$ cat src/rtl/imem_port_arbiter.sv
// Round-robin arbiter that lets two I-caches share one byte-serial block instruction memory.
// Latency: a lone request is granted next cycle, memory runs 16 beats, and busywait releases 18 cycles after the request.
// Backpressure: the non-owner's busywait stays high. The owner is released for one RESP cycle unless it aborted.
module imem_port_arbiter #(
  parameter int ADDR_WIDTH = 28,
  parameter int DATA_WIDTH = 128,
  parameter int CNT_WIDTH  = 16
) (
  input  logic                  clock,
  input  logic                  reset,
  input  logic                  req0_read,
  input  logic [ADDR_WIDTH-1:0] req0_address,
  output logic [DATA_WIDTH-1:0] req0_readdata,
  output logic                  req0_busywait,
  input  logic                  req1_read,
  input  logic [ADDR_WIDTH-1:0] req1_address,
  output logic [DATA_WIDTH-1:0] req1_readdata,
  output logic                  req1_busywait,
  output logic                  mem_read,
  output logic [ADDR_WIDTH-1:0] mem_address,
  input  logic [DATA_WIDTH-1:0] mem_readdata,
  input  logic                  mem_busywait,
  output logic [CNT_WIDTH-1:0]  grant_count0,
  output logic [CNT_WIDTH-1:0]  grant_count1
);

  typedef enum logic [1:0] {
    IDLE  = 2'd0,
    GRANT = 2'd1,
    DRAIN = 2'd2,
    RESP  = 2'd3
  } state_t;

  state_t                state, state_next;
  logic                  owner, owner_next;
  logic                  last_owner;
  logic                  abort_q, abort_next;
  logic [ADDR_WIDTH-1:0] addr_q, addr_next;
  logic [DATA_WIDTH-1:0] resp_q;
  logic [CNT_WIDTH-1:0]  cnt0_q, cnt1_q;
  logic                  owner_read;

  // The owner's own read line; used to detect a request withdrawn mid-transaction.
  assign owner_read = owner ? req1_read : req0_read;

  // Next-state, arbitration and memory strobe. Nothing is granted outside IDLE, so RESP always leaves a one-cycle gap.
  always_comb begin
    state_next = state;
    owner_next = owner;
    addr_next  = addr_q;
    abort_next = abort_q;
    mem_read   = 1'b0;
    case (state)
      IDLE: begin
        if (req0_read || req1_read) begin
          // On a tie, the cache that was not served last wins.
          owner_next = (req0_read && req1_read) ? ~last_owner : req1_read;
          addr_next  = owner_next ? req1_address : req0_address;
          abort_next = 1'b0;
          state_next = GRANT;
        end
      end
      GRANT: begin
        mem_read = 1'b1;
        // A withdrawn request still finishes so the memory's beat counter stays aligned.
        if (!owner_read) abort_next = 1'b1;
        if (!mem_busywait) state_next = DRAIN;
      end
      DRAIN:   state_next = RESP;
      RESP:    state_next = IDLE;
      default: state_next = IDLE;
    endcase
  end

  // State, grant bookkeeping, response capture and saturating statistics.
  always_ff @(posedge clock) begin
    if (reset) begin
      state      <= IDLE;
      owner      <= 1'b0;
      last_owner <= 1'b1;
      abort_q    <= 1'b0;
      addr_q     <= '0;
      resp_q     <= '0;
      cnt0_q     <= '0;
      cnt1_q     <= '0;
    end else begin
      state   <= state_next;
      owner   <= owner_next;
      abort_q <= abort_next;
      addr_q  <= addr_next;
      if (state == DRAIN) begin
        // The block is complete during DRAIN. Aborted transactions are counted and captured too.
        resp_q     <= mem_readdata;
        last_owner <= owner;
        if (owner) begin
          if (cnt1_q != {CNT_WIDTH{1'b1}}) cnt1_q <= cnt1_q + CNT_WIDTH'(1);
        end else begin
          if (cnt0_q != {CNT_WIDTH{1'b1}}) cnt0_q <= cnt0_q + CNT_WIDTH'(1);
        end
      end
    end
  end

  assign req0_busywait = req0_read & ~((state == RESP) && !owner && !abort_q);
  assign req1_busywait = req1_read & ~((state == RESP) &&  owner && !abort_q);
  assign req0_readdata = resp_q;
  assign req1_readdata = resp_q;
  assign mem_address   = addr_q;
  assign grant_count0  = cnt0_q;
  assign grant_count1  = cnt1_q;

endmodule

$ cat config.mk
export PLATFORM = asap7
export DESIGN_NAME = imem_port_arbiter
export DESIGN_NICKNAME = d
export VERILOG_FILES = /design/src/rtl/imem_port_arbiter.sv
export SDC_FILE = /design/constraint.sdc
export NUM_CORES = 1
export LEC_CHECK = 0
export BUFFER_PORTS_ARGS = -buffer_cell BUFx4_ASAP7_75t_R
export CORE_MARGIN = 1.2
export CORE_UTILIZATION = 49
export CORNER = TC
export CTS_BUF_LIST = BUFx2_ASAP7_75t_R
export DETAILED_ROUTE_END_ITERATION = 8
export GPL_ROUTABILITY_DRIVEN = 1
export HOLD_SLACK_MARGIN = 12.0
export PLACE_DENSITY = 0.84
export SLEW_MARGIN = 20
export SYNTH_ARGS = -nofsm -noshare
export SYNTH_HDL_FRONTEND = slang
export SYNTH_SLANG_ARGS = --single-unit
$ cat constraint.sdc
# times in ps, capacitances in fF
create_clock -name clock -period 320 [get_ports clock]
set_input_delay 16 -clock clock [delete_from_list [all_inputs] [get_ports clock]]
set_output_delay 16 -clock clock [all_outputs]
set_load 0.5 [all_outputs]
==> results of run 1 <==
==> worst paths after layout <==
check	cells past startpoint	slack, ps	endpoint	start
worst max-delay path	5	-4	req0_readdata[109]	state[1]
worst min register to register	1	65	grant_count0[15]	grant_count0[15]
worst min-delay path	6	21	mem_address[15]	req1_address[15]
worst max register to register	5	-4	req0_readdata[109]	state[1]
==> routing by layer <==
metal | up-vias | wire length [µm] | global-route usage
M1 | 5244 | - | -
M2 | 7354 | 1480 | 0.290
M3 | 1577 | 2650 | 0.303
M4 | 314 | 848 | 0.0699
M5 | 0 | 300 | 0.0518
M6 | 0 | 0 | 0
M7 | - | 0 | 0
==> worst max-delay path, stage by stage (launching register included) <==
cell and delay, ps:
DFFHQNx3 88, BUFx3 35, INVx1 19, AND2x2 28, BUFx6f 28, OA211x2 54
==> stage by stage <==
| step | hold WS (ps) | setup slack, ps | TNS (ps) | area, µm² |
|---|---|---|---|---|
| floorplan | 38.9 | 24.3 | 0 | 131 |
| global placement | 46.3 | 22.0 | 0 | 174 |
| detailed placement | 47.3 | 19.6 | 0 | 174 |
| CTS | -24.9 | 4.19 | 0 | 201 |
| global route | 14.0 | 1.18 | 0 | 215 |
| finish | 20.8 | -4.48 | -23.2 | 215 |
==> area by class of cell <==
cell class / count / area, µm²
clock inverters: 14 / 1.97
fillers: 807 / 48.7
inverters: 198 / 8.72
well taps: 120 / 3.50
multi-input cells: 507 / 51.2
flip-flops and latches: 193 / 56.3
repair buffers: 1048 / 92.5
clock buffers: 17 / 1.24
==> state kept, by name, summed over array words and instances (netlist names) <==
| register | cells |
|---|---|
| abort_q | 1 |
| grant_count0 | 16 |
| grant_count1 | 16 |
| last_owner | 1 |
| mem_address | 28 |
| owner | 1 |
| req0_readdata | 128 |
| state | 2 |
==> layout by cell type (no fill, tap or decap), types with 6 or more instances in the layout <==
master      n
BUFx4     505
DFFHQNx1  192
OR2x2      10
OR3x1     145
NAND2x1    38
XNOR2x2     6
NOR2x1      6
OA211x2   163
AND2x2     39
INVx1     196
OR4x2       6
AO21x1     34
BUFx3      14
AND3x1     14
OA21x2      7
OR5x1      10
OAI21x1     9
BUFx2     533
==> kinds of logic (layout without fill, tap and decap cells) <==
logic type / after synthesis / in the layout / share of synthesized area
flops: 193 / 193 / 0.429
compound gates: 220 / 220 / 0.187
xor+xnor: 8 / 8 / 0.0100
buf+inv: 405 / 1277 / 0.181
simple gates: 279 / 279 / 0.193
==> power groups by stage <==
| stage | clock network (µW) | logic (µW) | registers [µW] |
|---|---|---|---|
| floorplan | 0 | 206 | 825 |
| global placement | 0 | 378 | 827 |
| detailed placement | 0 | 381 | 827 |
| CTS | 370 | 454 | 794 |
| global route | 394 | 529 | 799 |
| finish | 378 | 513 | 797 |
==> what timing repair did <==
action,4_1_cts,5_1_grt
pin swaps,0,3
setup endpoints to repair,3,12
resized for setup,8,4
setup buffers,2,2
hold buffers,318,198
gates cloned,1,1
endpoints found under the hold margin,166,67
==> impl_metrics.ini, run 1 <==
[routing]
drt_iter0_drc = 395
first_pass_iters = 4
num_vias = 14489
drt-wirelength-per-cell_um = 2.52
drt.antenna.violating_nets = 0
routed_wl_mm = 5.27
vias_per_cell = 6.91
drc = 0

[pwr]
worst_ir_drop_vdd_uv = 5070
power_frac_comb = 0.304
power.internal_uw = 1180
netSwitchingPower_uw = 507
p_per_area_nw_per_um2 = 7840
p_leak_uw = 0.246
power.total_uw = 1690
p_sw_frac = 0.301
clkPwrFrac = 0.224
seqPwrFrac = 0.472

[sta]
rsz0062_at_grt = no
setup_viol = 9
clock_skew_ps = 10.5
fin_crit_sh = 1.01
worst_pin_slew_ps = 197
hold_viol = 0
fmax_mhz = 3080
relSlewSlack = 0.385
min_period_ps = 324
slew_violations = 0
fin_ws_ps = -4.48

[setup_path]
cp-start-kind = flop
crit_path_end_kind = flop
critical_path_peak_fanout = 67
crit_arrival_ps = 401
path_class = reg -> reg
crit_required_ps = 396

[finish]
fin_util = 0.816
drive_above_1_share = 0.665
final_nets = 2154
antennaDiodeCount = 0
instances_no_fill = 2097
syn_to_final_growth_pct = 64.2

[yosys]
ys_ff_latch = 193
syn_area_um2 = 131
synthFlopType = DFFHQNx1
synth_cell_types = 27
async_flop_share = 0
synth_warnings = 1
yosysTopAreaCellShare = 0.429
ys_seq_area_frac = 0.429
ys_top_cells_by_area = DFFHQNx1 43%, OA211x2 14%, BUFx2 11%
synth_commonest_cells = 206 x BUFx2, 198 x INVx1, 193 x DFFHQNx1
netlist_instances = 1105
postSynthAreaPerCell_um2 = 0.119
postSynthNetCount = 1294
synth_most_common_cell = BUFx2
synth_top_area_cell = DFFHQNx1

[placement]
dp_hpwl_mm = 2.88
place_congestion = 0.569
port_buffers = 507
placed_cells = 1544

[hold_path]
hold_class = in -> reg

[global_routing]
grt_pass1_wl_mm = 6.56
gr-total-overflow = 0
track_usage = 0.146
grt_max_degree = 88
grt_pass1_vias = 12205

[floorplan]
coreArea_um2 = 264
dieArea_um2 = 352
pin_count = 508
rows = 60
die_w_um = 18.8
die_h_um = 18.8
start_util = 0.497

[clocking]
clock_latency_ps = 94
htreeDepth = 4
clk_path_buf_depth = 2
clkSinkCount = 193
cts_buffers = 17
root_buffer = BUFx2
cts_tree = built
clk_pin_slew_worst_paths_ps = 60

[status]
violations = negative setup slack
outcome = finished, violations left

[job]
drv_cap = 0
Power figures use the tool's default switching activity.
==> inputs of run 2 (changes only) <==
--- a/config.mk
+++ b/config.mk
@@ -7,13 +7,13 @@
 export LEC_CHECK = 0
 export BUFFER_PORTS_ARGS = -buffer_cell BUFx4_ASAP7_75t_R
 export CORE_MARGIN = 1.2
-export CORE_UTILIZATION = 49
+export CORE_UTILIZATION = 44
 export CORNER = TC
 export CTS_BUF_LIST = BUFx2_ASAP7_75t_R
 export DETAILED_ROUTE_END_ITERATION = 8
 export GPL_ROUTABILITY_DRIVEN = 1
 export HOLD_SLACK_MARGIN = 12.0
-export PLACE_DENSITY = 0.84
+export PLACE_DENSITY = 0.79
 export SLEW_MARGIN = 20
 export SYNTH_ARGS = -nofsm -noshare
 export SYNTH_HDL_FRONTEND = slang
==> constraint.sdc (replaced) <==
# times in ps, capacitances in fF
create_clock -name clock -period 280 [get_ports clock]
set_input_delay 14 -clock clock [delete_from_list [all_inputs] [get_ports clock]]
set_output_delay 14 -clock clock [all_outputs]
set_load 0.5 [all_outputs]
==> run 2 against run 1 <==
- combinational power is 14% higher
- non-clock buffer count is 24 higher
- critical path depth stayed put
- utilization is 7.2 points lower
- via count is 2.0% lower
- critical path type unchanged
- worst hold slack better by 1.6 ps
- first-iteration DRC count is 24% lower
- count of clock-buffer cells in the layout is 4 higher
- sequential power is 14% higher
- clock power is 5% higher
- global-route usage is 1.6 points lower
- largest cell class unchanged
- largest power group unchanged
- clock skew is 0.079 ps lower
- the flow still finishes with violations (negative setup slack)
==> impl_metrics.ini, run 2 (synthesis gave the netlist of run 1 again) <==
[pwr]
p_leak_uw = 0.248
power_frac_comb = 0.310
power.internal_uw = 1350
p_per_area_nw_per_um2 = 8680
p_sw_frac = 0.284
seqPwrFrac = 0.480
clkPwrFrac = 0.210
worst_ir_drop_vdd_uv = 4010
netSwitchingPower_uw = 537
power.total_uw = 1890

[placement]
dp_hpwl_mm = 2.94
place_congestion = 0.567
placed_cells = 1574
port_buffers = 507
dp_slack_ps = -10.3

[finish]
fin_util = 0.744
instances_no_fill = 2129
multiInputGateArea_um2 = 51.6
final_common_cell = BUFx2
final_nets = 2179
fillers = 1044
drive_above_1_share = 0.672
seqCellArea_um2 = 56.3
most-common-layout-cells = 535 x BUFx2, 504 x BUFx4, 195 x INVx1
antennaDiodeCount = 0
syn_to_final_growth_pct = 66.1
largest_reg_flops = 128

[routing]
m4_length_um = 710
route.m3.wl_mm = 2.37
wl_m2_mm = 1.48
first_pass_iters = 4
drc = 0
drt.antenna.violating_nets = 0
num_vias = 14196
drt-wirelength-per-cell_um = 2.28
vias_per_cell = 6.67
routed_wl_mm = 4.85
drt_iter0_drc = 301

[setup_path]
crit_path_end_kind = flop
cp_cell_sequence = OR5x1 -> OR5x2 -> OR5x1 -> XNOR2x1 -> AND2x4
critical_path.top_delay_family = simple AND/OR/NAND/NOR gates
crit_cells = 5
worstSetupStartpoint = grant_count1[2]
critical_path_peak_fanout = 8
crit_buf_inv = 0
rr_endpoint = grant_count1[14]
r2r_start = grant_count1[2]
slowest_stage = OR5x2
r2r_slack_ps = -8
crit_arrival_ps = 367
critPathMaxStageDelay_ps = 68
worstRegToRegCells = 5
crit_required_ps = 359
cpMostUsedCell = OR5x1
cp-start-kind = flop
crit_end = grant_count1[14]
path_class = reg -> reg

[sta]
fin_crit_sh = 1.03
worst_pin_slew_ps = 191
relSlewSlack = 0.404
hold_viol = 0
setup_viol = 11
fmax_mhz = 3480
clock_skew_ps = 10.4
min_period_ps = 288
slew_violations = 0
fin_ws_ps = -7.54
rsz0062_at_grt = yes

[status]
outcome = finished, violations left
violations = negative setup slack

[clocking]
cts_buffers = 17
root_buffer = BUFx2
clk_pin_slew_worst_paths_ps = 53
clock_latency_ps = 91
clkSinkCount = 193
htreeDepth = 4
cts_tree = built
clk_path_buf_depth = 2

[global_routing]
track_usage = 0.130
grt_max_degree = 88
grt_pass1_wl_mm = 6.46
grt_pass1_vias = 12181
gr-total-overflow = 0

[floorplan]
coreArea_um2 = 293
die_h_um = 19.7
pin_count = 508
die_w_um = 19.7
start_util = 0.448
dieArea_um2 = 387
rows = 63

[job]
drv_cap = 0

[hold_path]
hold_class = in -> reg
[run 2: cell types whose count changed in the layout (fill, tap and decap cells not counted), sizes merged]
cell / delta
BUF: +28
CKINVDC: -1
INV: -2
OA21: +1
[run 2: cell type report]
cell class                 count  share of cell area
sequential                   193               0.258
tap                          126              0.0169
multi-input combinational    508               0.237
clock inverter                11             0.00555
timing repair buffer        1072               0.435
inverter                     198              0.0401
clock buffer                  21             0.00702
[run 2: how the worst min path moves through the flow]
stage / from / to / slack [ps] / depth (start not counted)
3_3_place_gp: reset / grant_count1[15] / 44 / 2
2_1_floorplan: reset / grant_count0[15] / 37 / 2
6_report: req1_address[14] / mem_address[14] / 22 / 6
5_1_grt: mem_readdata[100] / req0_readdata[100] / 13 / 6
3_5_place_dp: reset / grant_count1[15] / 45 / 2
4_1_cts: mem_readdata[38] / req0_readdata[38] / -25 / 3
[run 2: metrics by stage]
step                      hold WS (ps)  TNS [ps]  cell area [µm²]
after global routing              12.8      -131              218
after detailed placement          44.6     -25.9              176
after floorplan                   36.9     -42.4              131
after CTS                        -25.4     -66.0              203
after global placement            44.2     -18.7              176
final                             22.4     -47.3              218
[run 2: repair_timing]
| item | 4_1_cts | 5_1_grt |
|---|---|---|
| gates resized for setup | 15 | 19 |
| hold buffers | 324 | 190 |
| setup buffers | 4 | 2 |
| endpoints found under the setup margin | 9 | 130 |
| pin swaps | 8 | 14 |
| endpoints found under the hold margin | 172 | 80 |
| cloned | 0 | 3 |
[run 2: layer usage]
layer,vias to the layer above,share of wire,GRT usage
M7,-,0,0
M6,0,0,0
M5,2,0.062,0.0509
M4,297,0.15,0.0579
M3,1396,0.49,0.262
M2,7204,0.30,0.264
M1,5297,-,-
[run 2: worst reg2reg max path, delay by kind of cell (launching register included)]
family / cells / stage delay, ps
DFF: 1 / 63
and+or+nand+nor: 4 / 196
xor gates and xnor gates: 1 / 17
[run 2: power by group through the flow]
stage / Sequential [µW] / Combinational (µW) / Clock (µW)
after floorplan: 943 / 236 / 0
after global placement: 945 / 435 / 0
after detailed placement: 945 / 437 / 0
after CTS: 907 / 526 / 396
after global routing: 911 / 608 / 418
final: 909 / 587 / 396
==> inputs of run 3 (changes only) <==
--- a/config.mk
+++ b/config.mk
@@ -5,7 +5,7 @@
 export SDC_FILE = /design/constraint.sdc
 export NUM_CORES = 1
 export LEC_CHECK = 0
-export BUFFER_PORTS_ARGS = -buffer_cell BUFx4_ASAP7_75t_R
+export BUFFER_PORTS_ARGS = -buffer_cell BUFx3_ASAP7_75t_R
 export CORE_MARGIN = 1.2
 export CORE_UTILIZATION = 44
 export CORNER = TC
==> run 3 against run 2 <==
- the run still ends with negative setup slack unresolved
- utilization up 3.3 points
- wire length up 21%
- non-clock buffer count up 204
- global-route usage up 0.20 points
- clock power about the same
- clock skew down 2.1 ps
==> impl_metrics.ini, run 3 (synthesis gave the netlist of run 1 again) <==
[sta]
fin_setup_tns_ps = -1563
clock_skew_ps = 8.39
slew_violations = 0
fin_crit_sh = 1.11
min_period_ps = 312
fin_ws_ps = -31.8
hold_viol = 0
hold_ws_ps = 19.5
setup_viol = 96
rsz0062_at_grt = yes
fmax_mhz = 3210
relSlewSlack = 0.449
worst_pin_slew_ps = 176

[finish]
most-common-layout-cells = 714 x BUFx2, 547 x BUFx3, 195 x INVx1
largest_reg_flops = 128
instances_no_fill = 2332
antennaDiodeCount = 0
syn_to_final_growth_pct = 73.5
final_common_cell = BUFx2
final_nets = 2382
fin_util = 0.777
drive_above_1_share = 0.702

[routing]
first_pass_iters = 4
wl_m2_mm = 1.62
route.m3.wl_mm = 2.98
drt-wirelength-per-cell_um = 2.52
drt.antenna.violating_nets = 0
num_vias = 15971
drt_iter0_drc = 383
vias_per_cell = 6.85
m4_length_um = 903
routed_wl_mm = 5.87
drc = 0

[clocking]
cts_buffers = 17
clock_latency_ps = 92
clk_path_buf_depth = 2
clk_pin_slew_worst_paths_ps = 50
htreeDepth = 4
root_buffer = BUFx2
cts_tree = built
clkSinkCount = 193

[placement]
port_buffers = 507
dp_hpwl_mm = 2.89
placed_cells = 1576
place_congestion = 0.567

[job]
drv_cap = 0

[floorplan]
die_w_um = 19.7
start_util = 0.448
die_h_um = 19.7
rows = 63
coreArea_um2 = 293
pin_count = 508
dieArea_um2 = 387

[pwr]
p_leak_uw = 0.254
p_per_area_nw_per_um2 = 8620
worst_ir_drop_vdd_uv = 4310

[setup_path]
crit_path_end_kind = flop
slowest_stage = DFFHQNx3
critical_path_peak_fanout = 96
crit_required_ps = 358
cp_cell_sequence = BUFx3 -> BUFx6f -> INVx2 -> AND2x4 -> BUFx24 -> OA211x2
path_class = reg -> reg
cp-start-kind = flop
crit_arrival_ps = 390
critPathMaxStageDelay_ps = 81

[global_routing]
track_usage = 0.132
grt_pass1_wl_mm = 6.57
grt_pass1_vias = 12282
gr-total-overflow = 0
grt_max_degree = 97

[status]
outcome = finished, violations left
violations = negative setup slack

[hold_path]
hold_class = in -> reg
==> run 3: changes by cell type in the layout (fill, tap and decap cells not counted), moves of 2 or more <==
cell | before | now
BUFx12f | 1 | 10
INVx5 | 6 | 3
BUFx4 | 504 | 3
BUFx10 | 2 | 0
INVx4 | 1 | 5
BUFx4f | 2 | 4
BUFx6f | 7 | 15
INVx2 | 3 | 5
BUFx2 | 535 | 714
BUFx3 | 40 | 547
==> run 3: where the power goes <==
group	leakage [µW]	switching (µW)	internal (µW)
sequential	0.0429	24.9	886
clock	0.00254	307	91.4
combinational	0.209	256	397
total	0.254	589	1370
==> run 3: final timing paths <==
path / startpoint / endpoint / slack (ps) / cells past startpoint
setup reg to reg: state[1] / req0_readdata[35] / -32 / 6
hold / removal: mem_readdata[124] / req0_readdata[124] / 20 / 6
hold reg to reg: grant_count1[15] / grant_count1[15] / 60 / 1
setup / recovery: state[1] / req0_readdata[35] / -32 / 6
==> run 3: repair_timing <==
| action | CTS | global route |
|---|---|---|
| hold buffers | 325 | 368 |
| endpoints found under the hold margin | 176 | 149 |
| endpoints found under the setup margin | 9 | 112 |
| pin swaps | 12 | 36 |
| setup buffers | 12 | 9 |
| gates resized for setup | 21 | 38 |
| gates cloned | 4 | 8 |
==> run 3: worst max-delay path, delay by kind of cell (launching register included) <==
kind / cells / cell delay [ps]
flops: 1 / 81
compound gates: 1 / 58
buf+inv: 4 / 80
simple gates: 1 / 23
==> run 3: layer usage <==
metal  part of all wire  vias up  global-route usage
M1                    -     5699                   -
M3                 0.51     1892               0.267
M7              0.00068        -                   0
M4                 0.15      366              0.0592
M5                0.062        2              0.0514
M2                 0.28     8010               0.267
M6              0.00017        2                   0
==> run 3: final cells by class <==
| class | count | area, µm² |
|---|---|---|
| clock inverter | 13 | 1.30 |
| timing repair buffer | 1276 | 105 |
| fill | 889 | 65.3 |
| multi-input combinational | 507 | 51.5 |
| tap | 126 | 3.67 |
| clock buffer | 19 | 1.39 |
| inverter | 198 | 8.73 |
| sequential | 193 | 56.3 |
==> run 3: stage by stage <==
step | setup slack [ps] | instance area [µm²] | total power, µW
after floorplan | -12.7 | 131 | 1180
after global placement | -10.9 | 169 | 1350
after detailed placement | -12.4 | 169 | 1360
after CTS | -23.3 | 198 | 1800
after global routing | -36.2 | 228 | 2000
final | -31.8 | 228 | 1960
